===== src/rtl/hilo_muldiv_ctrl_pkg.sv =====
// Shared constants for the HI/LO multiply/divide sequencer and the instruction decoder.
package hilo_pkg;

  typedef enum logic [1:0] {
    OP_MULT  = 2'b00,
    OP_MULTU = 2'b01,
    OP_DIV   = 2'b10,
    OP_DIVU  = 2'b11
  } op_e;

  typedef enum logic [2:0] {
    S_IDLE = 3'd0,
    S_MUL  = 3'd1,
    S_DIV  = 3'd2,
    S_FIX  = 3'd3,
    S_DONE = 3'd4
  } state_e;

endpackage


===== src/rtl/hilo_muldiv_ctrl_if.sv =====
// Pipeline-facing request/result bundle of the HI/LO multiply/divide sequencer.
interface hilo_muldiv_ctrl_if
  import hilo_pkg::*;
#(
  parameter int WIDTH = 32
);
  logic             start;
  op_e              op;
  logic [WIDTH-1:0] rda;
  logic [WIDTH-1:0] rdx;
  logic             wr_hi;
  logic             wr_lo;
  logic [WIDTH-1:0] wr_data;
  logic             busy;
  logic             done;
  logic             div_by_zero;
  logic [WIDTH-1:0] hi;
  logic [WIDTH-1:0] lo;

  modport master (
    output start, op, rda, rdx, wr_hi, wr_lo, wr_data,
    input  busy, done, div_by_zero, hi, lo
  );

  modport slave (
    input  start, op, rda, rdx, wr_hi, wr_lo, wr_data,
    output busy, done, div_by_zero, hi, lo
  );
endinterface


===== src/rtl/hilo_muldiv_ctrl.sv =====
// Multi-cycle MULT/MULTU/DIV/DIVU sequencer owning the architectural HI/LO pair.
// Radix-2 shift-add multiply and restoring divide on operand magnitudes, one step per clock.
module hilo_muldiv_ctrl
  import hilo_pkg::*;
#(
  parameter int WIDTH = 32
) (
  input  logic              clk,
  input  logic              rst,
  hilo_muldiv_ctrl_if.slave bus
);

  localparam int CW = $clog2(WIDTH);
  localparam logic [CW-1:0] CNT_LAST = CW'(WIDTH - 1);
  localparam logic [CW-1:0] CNT_ONE  = CW'(1);
  localparam logic [CW-1:0] CNT_ZERO = CW'(0);

  state_e             state_r, state_s;
  logic [CW-1:0]      cnt_r;
  logic [WIDTH-1:0]   acc_hi_r, acc_lo_r, opa_r, opb_r, hi_r, lo_r;
  logic               neg_q_r, neg_r_r, is_div_r;
  logic               busy_r, done_r, dbz_r;
  logic               idle_s, accept_s, is_div_op_s, is_signed_s, dbz_start_s, borrow_s;
  logic [WIDTH-1:0]   abs_a_s, abs_b_s, res_hi_s, res_lo_s;
  logic [WIDTH:0]     mul_sum_s, div_shift_s, div_diff_s;
  logic [2*WIDTH-1:0] prod_s;

  assign idle_s      = (state_r == S_IDLE) || (state_r == S_DONE);
  assign accept_s    = idle_s && bus.start;
  assign is_div_op_s = (bus.op == OP_DIV) || (bus.op == OP_DIVU);
  assign is_signed_s = (bus.op == OP_MULT) || (bus.op == OP_DIV);
  assign dbz_start_s = is_div_op_s && (bus.rdx == {WIDTH{1'b0}});
  assign abs_a_s     = (is_signed_s && bus.rda[WIDTH-1]) ? -bus.rda : bus.rda;
  assign abs_b_s     = (is_signed_s && bus.rdx[WIDTH-1]) ? -bus.rdx : bus.rdx;

  // acc_hi holds the product high half or the partial remainder; acc_lo the multiplier or quotient
  assign mul_sum_s   = {1'b0, acc_hi_r} + (acc_lo_r[0] ? {1'b0, opa_r} : {(WIDTH+1){1'b0}});
  assign div_shift_s = {acc_hi_r, acc_lo_r[WIDTH-1]};
  assign div_diff_s  = div_shift_s - {1'b0, opb_r};
  assign borrow_s    = div_diff_s[WIDTH];

  assign prod_s   = neg_q_r ? -{acc_hi_r, acc_lo_r} : {acc_hi_r, acc_lo_r};
  assign res_hi_s = is_div_r ? (neg_r_r ? -acc_hi_r : acc_hi_r) : prod_s[2*WIDTH-1:WIDTH];
  assign res_lo_s = is_div_r ? (neg_q_r ? -acc_lo_r : acc_lo_r) : prod_s[WIDTH-1:0];

  // Next-state selection
  always_comb begin
    state_s = state_r;
    case (state_r)
      S_IDLE, S_DONE: begin
        if (!accept_s)        state_s = S_IDLE;
        else if (dbz_start_s) state_s = S_DONE;
        else if (is_div_op_s) state_s = S_DIV;
        else                  state_s = S_MUL;
      end
      S_MUL, S_DIV: state_s = (cnt_r == CNT_ZERO) ? S_FIX : state_r;
      S_FIX:        state_s = S_DONE;
      default:      state_s = S_IDLE;
    endcase
  end

  // State register with registered busy/done handshake
  always_ff @(posedge clk) begin
    if (rst) begin
      state_r <= S_IDLE;
      busy_r  <= 1'b0;
      done_r  <= 1'b0;
    end else begin
      state_r <= state_s;
      busy_r  <= (state_s == S_MUL) || (state_s == S_DIV) || (state_s == S_FIX);
      done_r  <= (state_s == S_DONE);
    end
  end

  // Iteration datapath and architectural HI/LO
  always_ff @(posedge clk) begin
    if (rst) begin
      cnt_r    <= CNT_ZERO;
      acc_hi_r <= {WIDTH{1'b0}};
      acc_lo_r <= {WIDTH{1'b0}};
      opa_r    <= {WIDTH{1'b0}};
      opb_r    <= {WIDTH{1'b0}};
      hi_r     <= {WIDTH{1'b0}};
      lo_r     <= {WIDTH{1'b0}};
      neg_q_r  <= 1'b0;
      neg_r_r  <= 1'b0;
      is_div_r <= 1'b0;
      dbz_r    <= 1'b0;
    end else begin
      if (idle_s && bus.wr_hi) hi_r <= bus.wr_data;
      if (idle_s && bus.wr_lo) lo_r <= bus.wr_data;
      case (state_r)
        S_IDLE, S_DONE: begin
          if (accept_s) begin
            opa_r    <= abs_a_s;
            opb_r    <= abs_b_s;
            neg_q_r  <= is_signed_s && (bus.rda[WIDTH-1] ^ bus.rdx[WIDTH-1]);
            neg_r_r  <= is_signed_s && bus.rda[WIDTH-1];
            is_div_r <= is_div_op_s;
            cnt_r    <= CNT_LAST;
            acc_hi_r <= {WIDTH{1'b0}};
            acc_lo_r <= is_div_op_s ? abs_a_s : abs_b_s;
            // Divide by zero finishes immediately and wins over a same-edge direct write
            if (dbz_start_s) begin
              hi_r  <= bus.rda;
              lo_r  <= {WIDTH{1'b1}};
              dbz_r <= 1'b1;
            end
          end
        end
        S_MUL: begin
          acc_hi_r <= mul_sum_s[WIDTH:1];
          acc_lo_r <= {mul_sum_s[0], acc_lo_r[WIDTH-1:1]};
          cnt_r    <= cnt_r - CNT_ONE;
        end
        S_DIV: begin
          acc_hi_r <= borrow_s ? div_shift_s[WIDTH-1:0] : div_diff_s[WIDTH-1:0];
          acc_lo_r <= {acc_lo_r[WIDTH-2:0], ~borrow_s};
          cnt_r    <= cnt_r - CNT_ONE;
        end
        S_FIX: begin
          hi_r  <= res_hi_s;
          lo_r  <= res_lo_s;
          dbz_r <= 1'b0;
        end
        default: begin
          cnt_r <= CNT_ZERO;
        end
      endcase
    end
  end

  assign bus.busy        = busy_r;
  assign bus.done        = done_r;
  assign bus.div_by_zero = dbz_r;
  assign bus.hi          = hi_r;
  assign bus.lo          = lo_r;

endmodule


===== src/flat_wrapper.sv =====
// flat-port wrapper written by rule: the top's interface ports become plain ports
module hilo_muldiv_ctrl_flat import hilo_pkg::*;
#(
  parameter int WIDTH = 32
)
  (clk, rst, bus_start, bus_op, bus_rda, bus_rdx, bus_wr_hi, bus_wr_lo, bus_wr_data, bus_busy, bus_done, bus_div_by_zero, bus_hi, bus_lo);
  hilo_muldiv_ctrl_if #(.WIDTH(WIDTH)) bus_i ();
  input  logic clk;
  input  logic rst;
  input wire logic [$bits(bus_i.start)-1:0] bus_start;
  input wire logic [$bits(bus_i.op)-1:0] bus_op;
  input wire logic [$bits(bus_i.rda)-1:0] bus_rda;
  input wire logic [$bits(bus_i.rdx)-1:0] bus_rdx;
  input wire logic [$bits(bus_i.wr_hi)-1:0] bus_wr_hi;
  input wire logic [$bits(bus_i.wr_lo)-1:0] bus_wr_lo;
  input wire logic [$bits(bus_i.wr_data)-1:0] bus_wr_data;
  output wire logic [$bits(bus_i.busy)-1:0] bus_busy;
  output wire logic [$bits(bus_i.done)-1:0] bus_done;
  output wire logic [$bits(bus_i.div_by_zero)-1:0] bus_div_by_zero;
  output wire logic [$bits(bus_i.hi)-1:0] bus_hi;
  output wire logic [$bits(bus_i.lo)-1:0] bus_lo;
  assign bus_i.start = bus_start;
  assign bus_i.op = bus_op;
  assign bus_i.rda = bus_rda;
  assign bus_i.rdx = bus_rdx;
  assign bus_i.wr_hi = bus_wr_hi;
  assign bus_i.wr_lo = bus_wr_lo;
  assign bus_i.wr_data = bus_wr_data;
  assign bus_busy = bus_i.busy;
  assign bus_done = bus_i.done;
  assign bus_div_by_zero = bus_i.div_by_zero;
  assign bus_hi = bus_i.hi;
  assign bus_lo = bus_i.lo;
  hilo_muldiv_ctrl #(.WIDTH(WIDTH)) u_core (.clk(clk), .rst(rst), .bus(bus_i));
endmodule

===== config.mk =====
export PLATFORM = asap7
export DESIGN_NAME = hilo_muldiv_ctrl_flat
export DESIGN_NICKNAME = d
export VERILOG_FILES = /design/src/rtl/hilo_muldiv_ctrl_pkg.sv /design/src/rtl/hilo_muldiv_ctrl_if.sv /design/src/rtl/hilo_muldiv_ctrl.sv /design/src/flat_wrapper.sv
export SDC_FILE = /design/constraint.sdc
export NUM_CORES = 1
export LEC_CHECK = 0
export BUFFER_PORTS_ARGS = -buffer_cell BUFx2_ASAP7_75t_R
export CORE_UTILIZATION = 45
export CORNER = TC
export CTS_BUF_LIST = BUFx8_ASAP7_75t_R
export DETAILED_ROUTE_END_ITERATION = 10
export REMOVE_ABC_BUFFERS = 1
export SLEW_MARGIN = 0
export SYNTH_ARGS = -nofsm -noshare
export SYNTH_HDL_FRONTEND = slang
export SYNTH_SLANG_ARGS = --single-unit

===== constraint.sdc =====
# times in ps, capacitances in fF
create_clock -name clk -period 830 [get_ports clk]
set_clock_uncertainty 5 [all_clocks]
set_input_delay 41.5 -clock clk [delete_from_list [all_inputs] [get_ports clk]]
set_output_delay 41.5 -clock clk [all_outputs]
set_load 2 [all_outputs]

==> flow_summary.toml, run 1 <==
[run_status]
outcome = "finished with violations"
violations = "slew limit"

[logic_synthesis]
post_synth_instance_area_um2 = 297
ys_ff_latch = 205
yosysSeqAreaShare_pct = 20.2
ys_warn_count = 1
postSynthCellCount = 2514
synth_cell_types = 39
synth.avg_cell_area_um2 = 0.118

[setup_path]
cp.arrival_ps = 683
reg2reg_slack_ps = 220
r2r_cells = 12
worstSetupEndpointType = "register"
cp_cell_sequence = "INVx1 -> OA211x2 -> OR3x1 -> OA21x2 -> AO221x1 -> AOI221x1 -> AND3x1 -> BUFx3 -> OA21x2 -> XNOR2x2 -> AO221x1 -> OA211x2"
cp-start-kind = "register"
crit_fanout = 19
critPathRequiredTime_ps = 904
path_class = "reg -> reg"
max_stage_delay_ps = 107
crit_slowest_cell = "DFFHQNx1"

[drt]
firstDrtPassIters = 4
routedWlPerCell_um = 3.16
ant_nets = 0
routed_wl_mm = 8.82
drtIter0Drc = 635
num_vias = 24600
drc = 0
via_per_inst = 8.83

[clocking]
clk_latency_ps = 87
htree_num_levels = 1
path_clk_slew_ps = 15
cts_sinks = 205
tritoncts = "done"
cts_root_buffer = "BUFx8"
clockBufferDepth = 3
cts_resized = 0
numCtsBuffers = 29

[sta]
drv_slew = 7
relSlewSlack_pct = -1.35
hold_viol = 0
post-route-period-util_pct = 73.5
whs_ps = 3.25
rsz0062_at_grt = "false"
final-setup-viol-count = 0
fin_setup_tns_ps = 0
fmax_mhz = 1640
period_minus_slack_ps = 610
max_slew.worst_pin.slew_ps = 324

[power]
p_int_uw = 896
power_frac_seq_pct = 29.9
power.switching_uw = 542
switching_share_pct = 37.7
vdd_drop_max_v = 0.00138
pwr-share-comb_pct = 52.0
power_mw = 1.44
p_clk_share_pct = 18.1
power_density_nw_per_um2 = 4640
p_leak_nw = 269

[global_route]
grt_use_total_pct = 13.2
grt_pass1_vias = 21400
grt_overflow_total = 0
grt_max_degree = 109
grt_pass1_wl_mm = 12.7

[die]
pin_count = 170
start_util_pct = 45.6
dieArea_um2 = 766
num_rows = 94
die_h_um = 27.7
die_w_um = 27.7
coreArea_um2 = 650

[finish]
antenna_cells = 0
postLayoutCellArea_um2 = 310
layout_common_cells = "XNOR2x2 (233), AO21x1 (215), INVx1 (206)"
syn2layout_area_growth_pct = 4.45
final_util_pct = 47.7
fin_nets = 2635
drive_above_1_share_pct = 47.2
fillers = 3551
final_common_cell = "XNOR2x2"

[job]
drv_cap = 0

[min_path]
min_path_type = "in -> reg"
hold_depth = 3

[place]
placed_cell_area_um2 = 302
gp_congestion = 0.615
portBuffers = 169
hpwl_mm = 6.66
==> metal layers <==
metal  vias to the layer above  global-route usage (%)  wire length [µm]
M7                           -                   0.205                19
M6                           4                       0                 2
M5                           6                    1.97               217
M4                         201                    2.96               945
M3                        1738                    27.7              4330
M2                       13800                    31.2              3300
M1                        8893                       -                 -
==> state kept, by name, indices dropped and copies added, names as in the netlist, 2 cells and up <==
| signal | cells |
|---|---|
| u_core.acc_hi_r | 32 |
| u_core.acc_lo_r | 32 |
| u_core.bus.hi | 32 |
| u_core.bus.lo | 32 |
| u_core.opa_r | 32 |
| u_core.opb_r | 32 |
| u_core.cnt_r | 5 |
| u_core.state_r | 2 |
==> area by class of cell <==
cell class | instances | area, µm² | area share (%)
multi-input cells | 1895 | 212 | 68.5
repair buffers | 206 | 15.6 | 5.05
flip-flops and latches | 205 | 59.8 | 19.3
clock inverters | 17 | 0.787 | 0.254
clock buffers | 34 | 5.95 | 1.92
inverters | 193 | 8.47 | 2.74
well taps | 236 | 6.88 | 2.22
==> synth_stat cells <==
| library cell | number | area share (%) |
|---|---|---|
| AND2x2 | 139 | 4.1 |
| AND3x1 | 80 | 2.4 |
| AND4x1 | 37 | 1.3 |
| AND5x1 | 15 | 0.59 |
| AO211x2 | 5 | 0.39 |
| AO21x1 | 215 | 6.3 |
| AO221x1 | 57 | 2.8 |
| AO222x2 | 2 | 0.12 |
| AO22x1 | 15 | 0.66 |
| AO31x2 | 6 | 0.47 |
| AO32x1 | 11 | 0.43 |
| AO33x2 | 1 | 0.049 |
| AOI211x1 | 10 | 0.59 |
| AOI21x1 | 55 | 2.2 |
| AOI221x1 | 5 | 0.34 |
| AOI22x1 | 9 | 0.44 |
| BUFx2 | 220 | 5.4 |
| BUFx3 | 1 | 0.030 |
| DFFHQNx1 | 205 | 20 |
| FAx1 | 2 | 0.14 |
| INVx1 | 193 | 2.8 |
| MAJx2 | 46 | 2.0 |
| NAND2x1 | 161 | 4.7 |
| NAND3x1 | 6 | 0.32 |
| NOR2x1 | 71 | 2.1 |
| NOR3x1 | 3 | 0.16 |
| OA211x2 | 203 | 8.0 |
| OA21x2 | 136 | 4.7 |
| OA222x2 | 2 | 0.12 |
| OA22x2 | 20 | 0.98 |
| OA31x2 | 12 | 0.89 |
| OAI21x1 | 13 | 0.51 |
| OAI22x1 | 26 | 1.3 |
| OR2x2 | 119 | 3.5 |
| OR3x1 | 110 | 3.2 |
| OR4x1 | 26 | 0.89 |
| OR5x1 | 11 | 0.43 |
| XNOR2x2 | 233 | 13 |
| XOR2x2 | 33 | 1.8 |
==> power groups by stage <==
stage / sequential (mW) / combinational, mW / clock, mW
final: 0.430 / 0.748 / 0.260
after CTS: 0.429 / 0.742 / 0.261
after global routing: 0.433 / 0.774 / 0.272
after floorplan: 0.430 / 0.619 / 0
after detailed placement: 0.438 / 0.739 / 0
after global placement: 0.437 / 0.735 / 0
==> logic make-up after synthesis <==
group	count (synthesis)	synth area share (%)
compound gates	803	31.3
xor+xnor	266	14.4
fa+ha+maj	48	2.17
buf+inv	414	8.28
flops	205	20.2
simple gates	778	23.7
==> per-stage QoR <==
stage,instances,setup slack [ps]
after floorplan,2293,-106
after global placement,2723,152
after detailed placement,2723,145
after CTS,2786,226
after global routing,2786,200
final,2786,220
==> worst paths after layout <==
check	from	endpoint
hold / removal	bus_rda[18]	u_core.opa_r[18]
setup / recovery	u_core.acc_hi_r[16]	u_core.acc_hi_r[3]
setup reg to reg	u_core.acc_hi_r[16]	u_core.acc_hi_r[3]
hold reg to reg	u_core.bus.hi[4]	u_core.bus.hi[4]
==> what timing repair did <==
item	CTS	global route
hold buffers	12	0
endpoints found under the hold margin	16	0
setup buffers	0	0
endpoints found under the setup margin	0	0
==> worst max-delay path, delay by kind of cell (launching register included) <==
family	cells	cell delay, ps
AO/OA/AOI/OAI	7	261
flip-flops	1	107
buffers and inverters	2	103
AND/OR/NAND/NOR	2	78
XOR/XNOR	1	34
Power figures use the tool's default switching activity.
==> run 2: changes to the inputs <==
PLACE_DENSITY = 0.67   (was unset)
clock period = 532 ps   (was 830 ps; I/O delays follow)
==> run 2 against run 1 <==
Effect of this change:
- the flow now finishes without violations
- utilization grew 1.9 points
- first-iteration DRC count grew 13%
- via count grew 4.7%
- die area is the same
- combinational power grew 67%
- critical path depth is the same
- register-to-register slack lost 200 ps
- sequential power grew 48%
- sequential share of layout area shrank 0.75 points
- non-clock buffer count grew 143
==> flow_summary.toml, run 2 (synthesized netlist as in run 1, its figures left out) <==
[run_status]
outcome = "completed"

[clocking]
tritoncts = "done"
clockBufferDepth = 3
cts_sinks = 205
htree_num_levels = 1
path_clk_slew_ps = 15
clk_latency_ps = 87
cts_root_buffer = "BUFx8"
cts_resized = 0
numCtsBuffers = 28
post-cts-setup-buffers = 0
cts_hold_buf = 85

[drt]
via_per_inst = 8.80
ant_nets = 0
num_vias = 25800
routedWlPerCell_um = 3.06
firstDrtPassIters = 6
drc = 0
routed_wl_mm = 8.97
drtIter0Drc = 719

[global_route]
grt_use_total_pct = 13.5
grt_pass1_vias = 22500
grt_max_degree = 110
grt_overflow_total = 0
grt_pass1_wl_mm = 12.9

[place]
portBuffers = 169
hpwl_mm = 6.77
gp_congestion = 0.637
preCtsSetupSlack_ps = -1.02

[power]
switching_share_pct = 37.4
power.switching_uw = 864
p_int_mw = 1.45
pwr-share-comb_pct = 53.9
power_density_nw_per_um2 = 7180
p_clk_share_pct = 18.7
power_frac_seq_pct = 27.4
p_leak_nw = 288
vdd_drop_max_v = 0.00256

[sta]
fmax_mhz = 1950
final-setup-viol-count = 0
max_slew.worst_pin.slew_ps = 265
period_minus_slack_ps = 512
post-route-period-util_pct = 96.3
hold_viol = 0
rsz0062_at_grt = "false"
fin_setup_tns_ps = 0
relSlewSlack_pct = 17.3
drv_slew = 0
worst_slack_ps = 19.6

[setup_path]
crit_slowest_cell = "DFFHQNx3"
crit_fanout = 41
cp-start-kind = "register"
critPathRequiredTime_ps = 605
cp_cell_sequence = "BUFx10 -> OR4x1 -> OA211x2 -> OA31x2 -> OA222x2 -> OR3x1 -> OA211x2 -> OA22x2 -> OAI22x1 -> XNOR2x2 -> AO222x2 -> AND2x2"
path_class = "reg -> reg"
max_stage_delay_ps = 71
crit_buf_inv = 1
worstSetupEndpointType = "register"
crit_family = "compound AO/OA/AOI/OAI gates"
cp_common_cell = "OA211x2"
cp.arrival_ps = 586

[finish]
antenna_cells = 0
fillers = 3372
syn2layout_area_growth_pct = 8.64
final_common_cell = "BUFx2"
drive_above_1_share_pct = 50.3
layout_common_cells = "BUFx2 (256), XNOR2x2 (233), AO21x1 (215)"
fin_nets = 2777

[min_path]
min_path_type = "in -> reg"

[die]
die_w_um = 27.7
start_util_pct = 45.6
dieArea_um2 = 766
die_h_um = 27.7
pin_count = 170
num_rows = 94
coreArea_um2 = 650

[job]
drv_cap = 0
## run 2: changes by cell type in the layout (fill, tap and decap cells not counted)
cell	previous run	this run
BUFx2	180	256
BUFx3	22	82
INVx1	206	198
BUFx6f	4	10
BUFx8	34	38
INVx3	1	4
BUFx10	0	1
## run 2: power by group through the flow
stage	clock, mW	combinational, mW	sequential (mW)
floorplan	0	0.966	0.670
global placement	0	1.21	0.647
detailed placement	0	1.21	0.647
CTS	0.433	1.23	0.634
global route	0.450	1.28	0.639
finish	0.432	1.25	0.635
## run 2: final cells by class
| cell class | instances | area, µm² | share of cell area [%] |
|---|---|---|---|
| tap | 236 | 6.88 | 2.14 |
| clock buffer | 38 | 6.65 | 2.06 |
| inverter | 193 | 8.47 | 2.63 |
| multi-input combinational | 1895 | 212 | 65.9 |
| sequential | 205 | 59.8 | 18.6 |
| clock inverter | 12 | 0.656 | 0.204 |
| timing repair buffer | 349 | 27.5 | 8.54 |
## run 2: stage by stage
step / util, % / power [mW] / hold slack [ps] / std cells / area, µm²
finish: 49.6 / 2.31 / 1.64 / 2928 / 322
global route: 49.6 / 2.37 / 0.293 / 2928 / 322
CTS: 49.6 / 2.30 / 0.262 / 2925 / 322
detailed placement: 47.5 / 1.86 / 63.5 / 2790 / 308
global placement: 47.5 / 1.85 / 62.9 / 2790 / 308
floorplan: - / 1.64 / 16.3 / 2293 / 280
## run 2: worst reg2reg max path, delay by kind of cell (launching register included)
family	cells	stage delay (ps)
flip-flops	1	71
buffers and inverters	1	37
AO/OA/AOI/OAI	7	249
XOR/XNOR	1	42
AND/OR/NAND/NOR	3	101
## run 2: final timing paths
| kind | from | to | slack [ps] | cells past startpoint |
|---|---|---|---|---|
| setup / recovery | u_core.acc_lo_r[0] | u_core.acc_hi_r[20] | 20 | 12 |
| hold reg to reg | u_core.acc_hi_r[27] | u_core.acc_hi_r[27] | 70 | 3 |
| hold / removal | bus_rdx[25] | u_core.opb_r[25] | 2 | 3 |
| setup reg to reg | u_core.acc_lo_r[0] | u_core.acc_hi_r[20] | 20 | 12 |
## run 2: layer usage
layer | routed length [µm] | global-route usage [%] | vias to the layer above
M4 | 1190 | 3.55 | 263
M5 | 312 | 2.90 | 19
M2 | 3120 | 31.0 | 14200
M1 | - | - | 9177
M7 | 30 | 0.402 | -
M3 | 4300 | 27.4 | 2158
M6 | 15 | 0.170 | 6
==> run 3: changes to the inputs <==
CORE_UTILIZATION = 30   (was 45)
CTS_CLUSTER_SIZE = 25   (was unset)
PLACE_DENSITY = unset   (was 0.67)
==> run 3 against run 2 <==
Effect of this change:
- design area rose by 0.95%
- die area rose by 46%
- first-iteration DRC count fell by 5.7%
- critical path depth rose by 1
- clock power fell by 2%
- total power barely moved
- largest power group unchanged
- hold slack improved by 2.6 ps
- routed wire length rose by 5.2%
- worst setup slack got worse by 9.9 ps
- fmax fell by 1.9%
- register-to-register slack got worse by 9.9 ps
==> flow_summary.toml, run 3 (synthesized netlist as in run 1, its figures left out) <==
[sta]
relSlewSlack_pct = 18.5
fin_setup_tns_ps = 0
whs_ps = 4.22
rsz0062_at_grt = "false"
drv_slew = 0
max_slew.worst_pin.slew_ps = 261
fmax_mhz = 1910
final-setup-viol-count = 0
hold_viol = 0
period_minus_slack_ps = 522
post-route-period-util_pct = 98.2

[clocking]
numCtsBuffers = 28
cts_sinks = 205
tritoncts = "done"
cts_root_buffer = "BUFx8"
htree_num_levels = 1
post-cts-setup-buffers = 0
path_clk_slew_ps = 16
clockBufferDepth = 3
clk_latency_ps = 88
cts_resized = 0
cts_hold_buf = 74

[power]
vdd_drop_max_v = 0.00245
power_density_nw_per_um2 = 7120
p_leak_nw = 290

[setup_path]
path_class = "reg -> reg"
critPathRequiredTime_ps = 610
cp.arrival_ps = 600
crit_fanout = 45
worstSetupEndpointType = "register"
reg2reg_slack_ps = 10
r2r_cells = 13
r2r-end = "u_core.acc_hi_r[29]"
worst_r2r_startpoint = "u_core.acc_lo_r[0]"
cp-start-kind = "register"

[place]
gp_congestion = 0.621
hpwl_mm = 7.22
place_inst = 2867
portBuffers = 169

[finish]
fillers = 4801
fin_cells = 3000
antenna_cells = 0
final_common_cell = "BUFx2"
fin_nets = 2793
regArea_um2 = 59.8
drive_above_1_share_pct = 50.5
syn2layout_area_growth_pct = 9.68
final_util_pct = 33.1
layout_common_cells = "BUFx2 (250), XNOR2x2 (233), AO21x1 (215)"
multiInputGateArea_um2 = 212

[global_route]
grt_pass1_wl_mm = 13.4
grt_max_degree = 71
grt_use_total_pct = 9.68
grt_overflow_total = 0
grt_pass1_vias = 21200

[die]
die_w_um = 33.4
pin_count = 170
start_util_pct = 30.2
dieArea_um2 = 1120
coreArea_um2 = 983
die_h_um = 33.4
num_rows = 116

[drt]
num_vias = 25400
routedWlPerCell_um = 3.14
firstDrtPassIters = 6
routed_wl_mm = 9.43
drtIter0Drc = 678
ant_nets = 0
drc = 0
via_per_inst = 8.46

[run_status]
outcome = "completed"

[min_path]
hold_depth = 3
min-delay-start = "bus_rdx[14]"
min_path_type = "in -> reg"
hold_path_end = "u_core.opb_r[14]"

[job]
drv_cap = 0
## run 3: changes by cell type in the layout (fill, tap and decap cells not counted), sizes merged
| cell | change |
|---|---|
| BUF | +13 |
| INV | +4 |
## run 3: layout make-up
class | count | area share [%]
clock buffer | 35 | 1.88
clock inverter | 16 | 0.265
inverter | 193 | 2.60
multi-input combinational | 1895 | 65.2
sequential | 205 | 18.4
tap | 291 | 2.61
timing repair buffer | 365 | 9.00
## run 3: routing by layer
layer	vias up	GRT usage (%)	routed length (µm)
M1	9210	-	-
M2	14300	23.8	3710
M3	1726	19.3	4460
M4	161	2.62	1060
M5	2	1.18	197
M6	0	0	1
M7	-	0	0
## run 3: where the power goes
group	switching (mW)	total, mW	internal, mW	leakage, nW
registers	0.0792	0.629	0.550	46.4
logic	0.603	1.26	0.659	235
clock network	0.194	0.423	0.228	9.05
total	0.877	2.31	1.44	290
## run 3: worst max-delay path by stage
stage | from | end
final | u_core.acc_lo_r[0] | u_core.acc_hi_r[29]
after CTS | u_core.acc_lo_r[0] | u_core.acc_hi_r[20]
after global placement | bus_rdx[4] | u_core.bus.hi[5]
after detailed placement | bus_rdx[4] | u_core.bus.hi[5]
after global routing | u_core.acc_lo_r[0] | u_core.acc_hi_r[20]
after floorplan | u_core.acc_lo_r[0] | u_core.acc_hi_r[29]
## run 3: critical path, stage by stage (launching register included)
cell and delay [ps]:
DFFHQNx3 71, BUFx6f 34, BUFx6f 36, BUFx6f 50, NOR2x1 24, XNOR2x2 45
NAND2x1 23, OR2x2 24, AO21x1 21, OA22x2 24, OA21x2 22, XNOR2x2 34
AO21x1 21, AO211x2 24
## run 3: per-stage QoR
step	area, µm²	setup slack (ps)	power (mW)
2_1_floorplan	280	-404	1.64
3_3_place_gp	312	8.01	1.88
3_5_place_dp	312	4.76	1.88
4_1_cts	325	15.6	2.30
5_1_grt	325	2.15	2.38
6_report	325	9.70	2.31
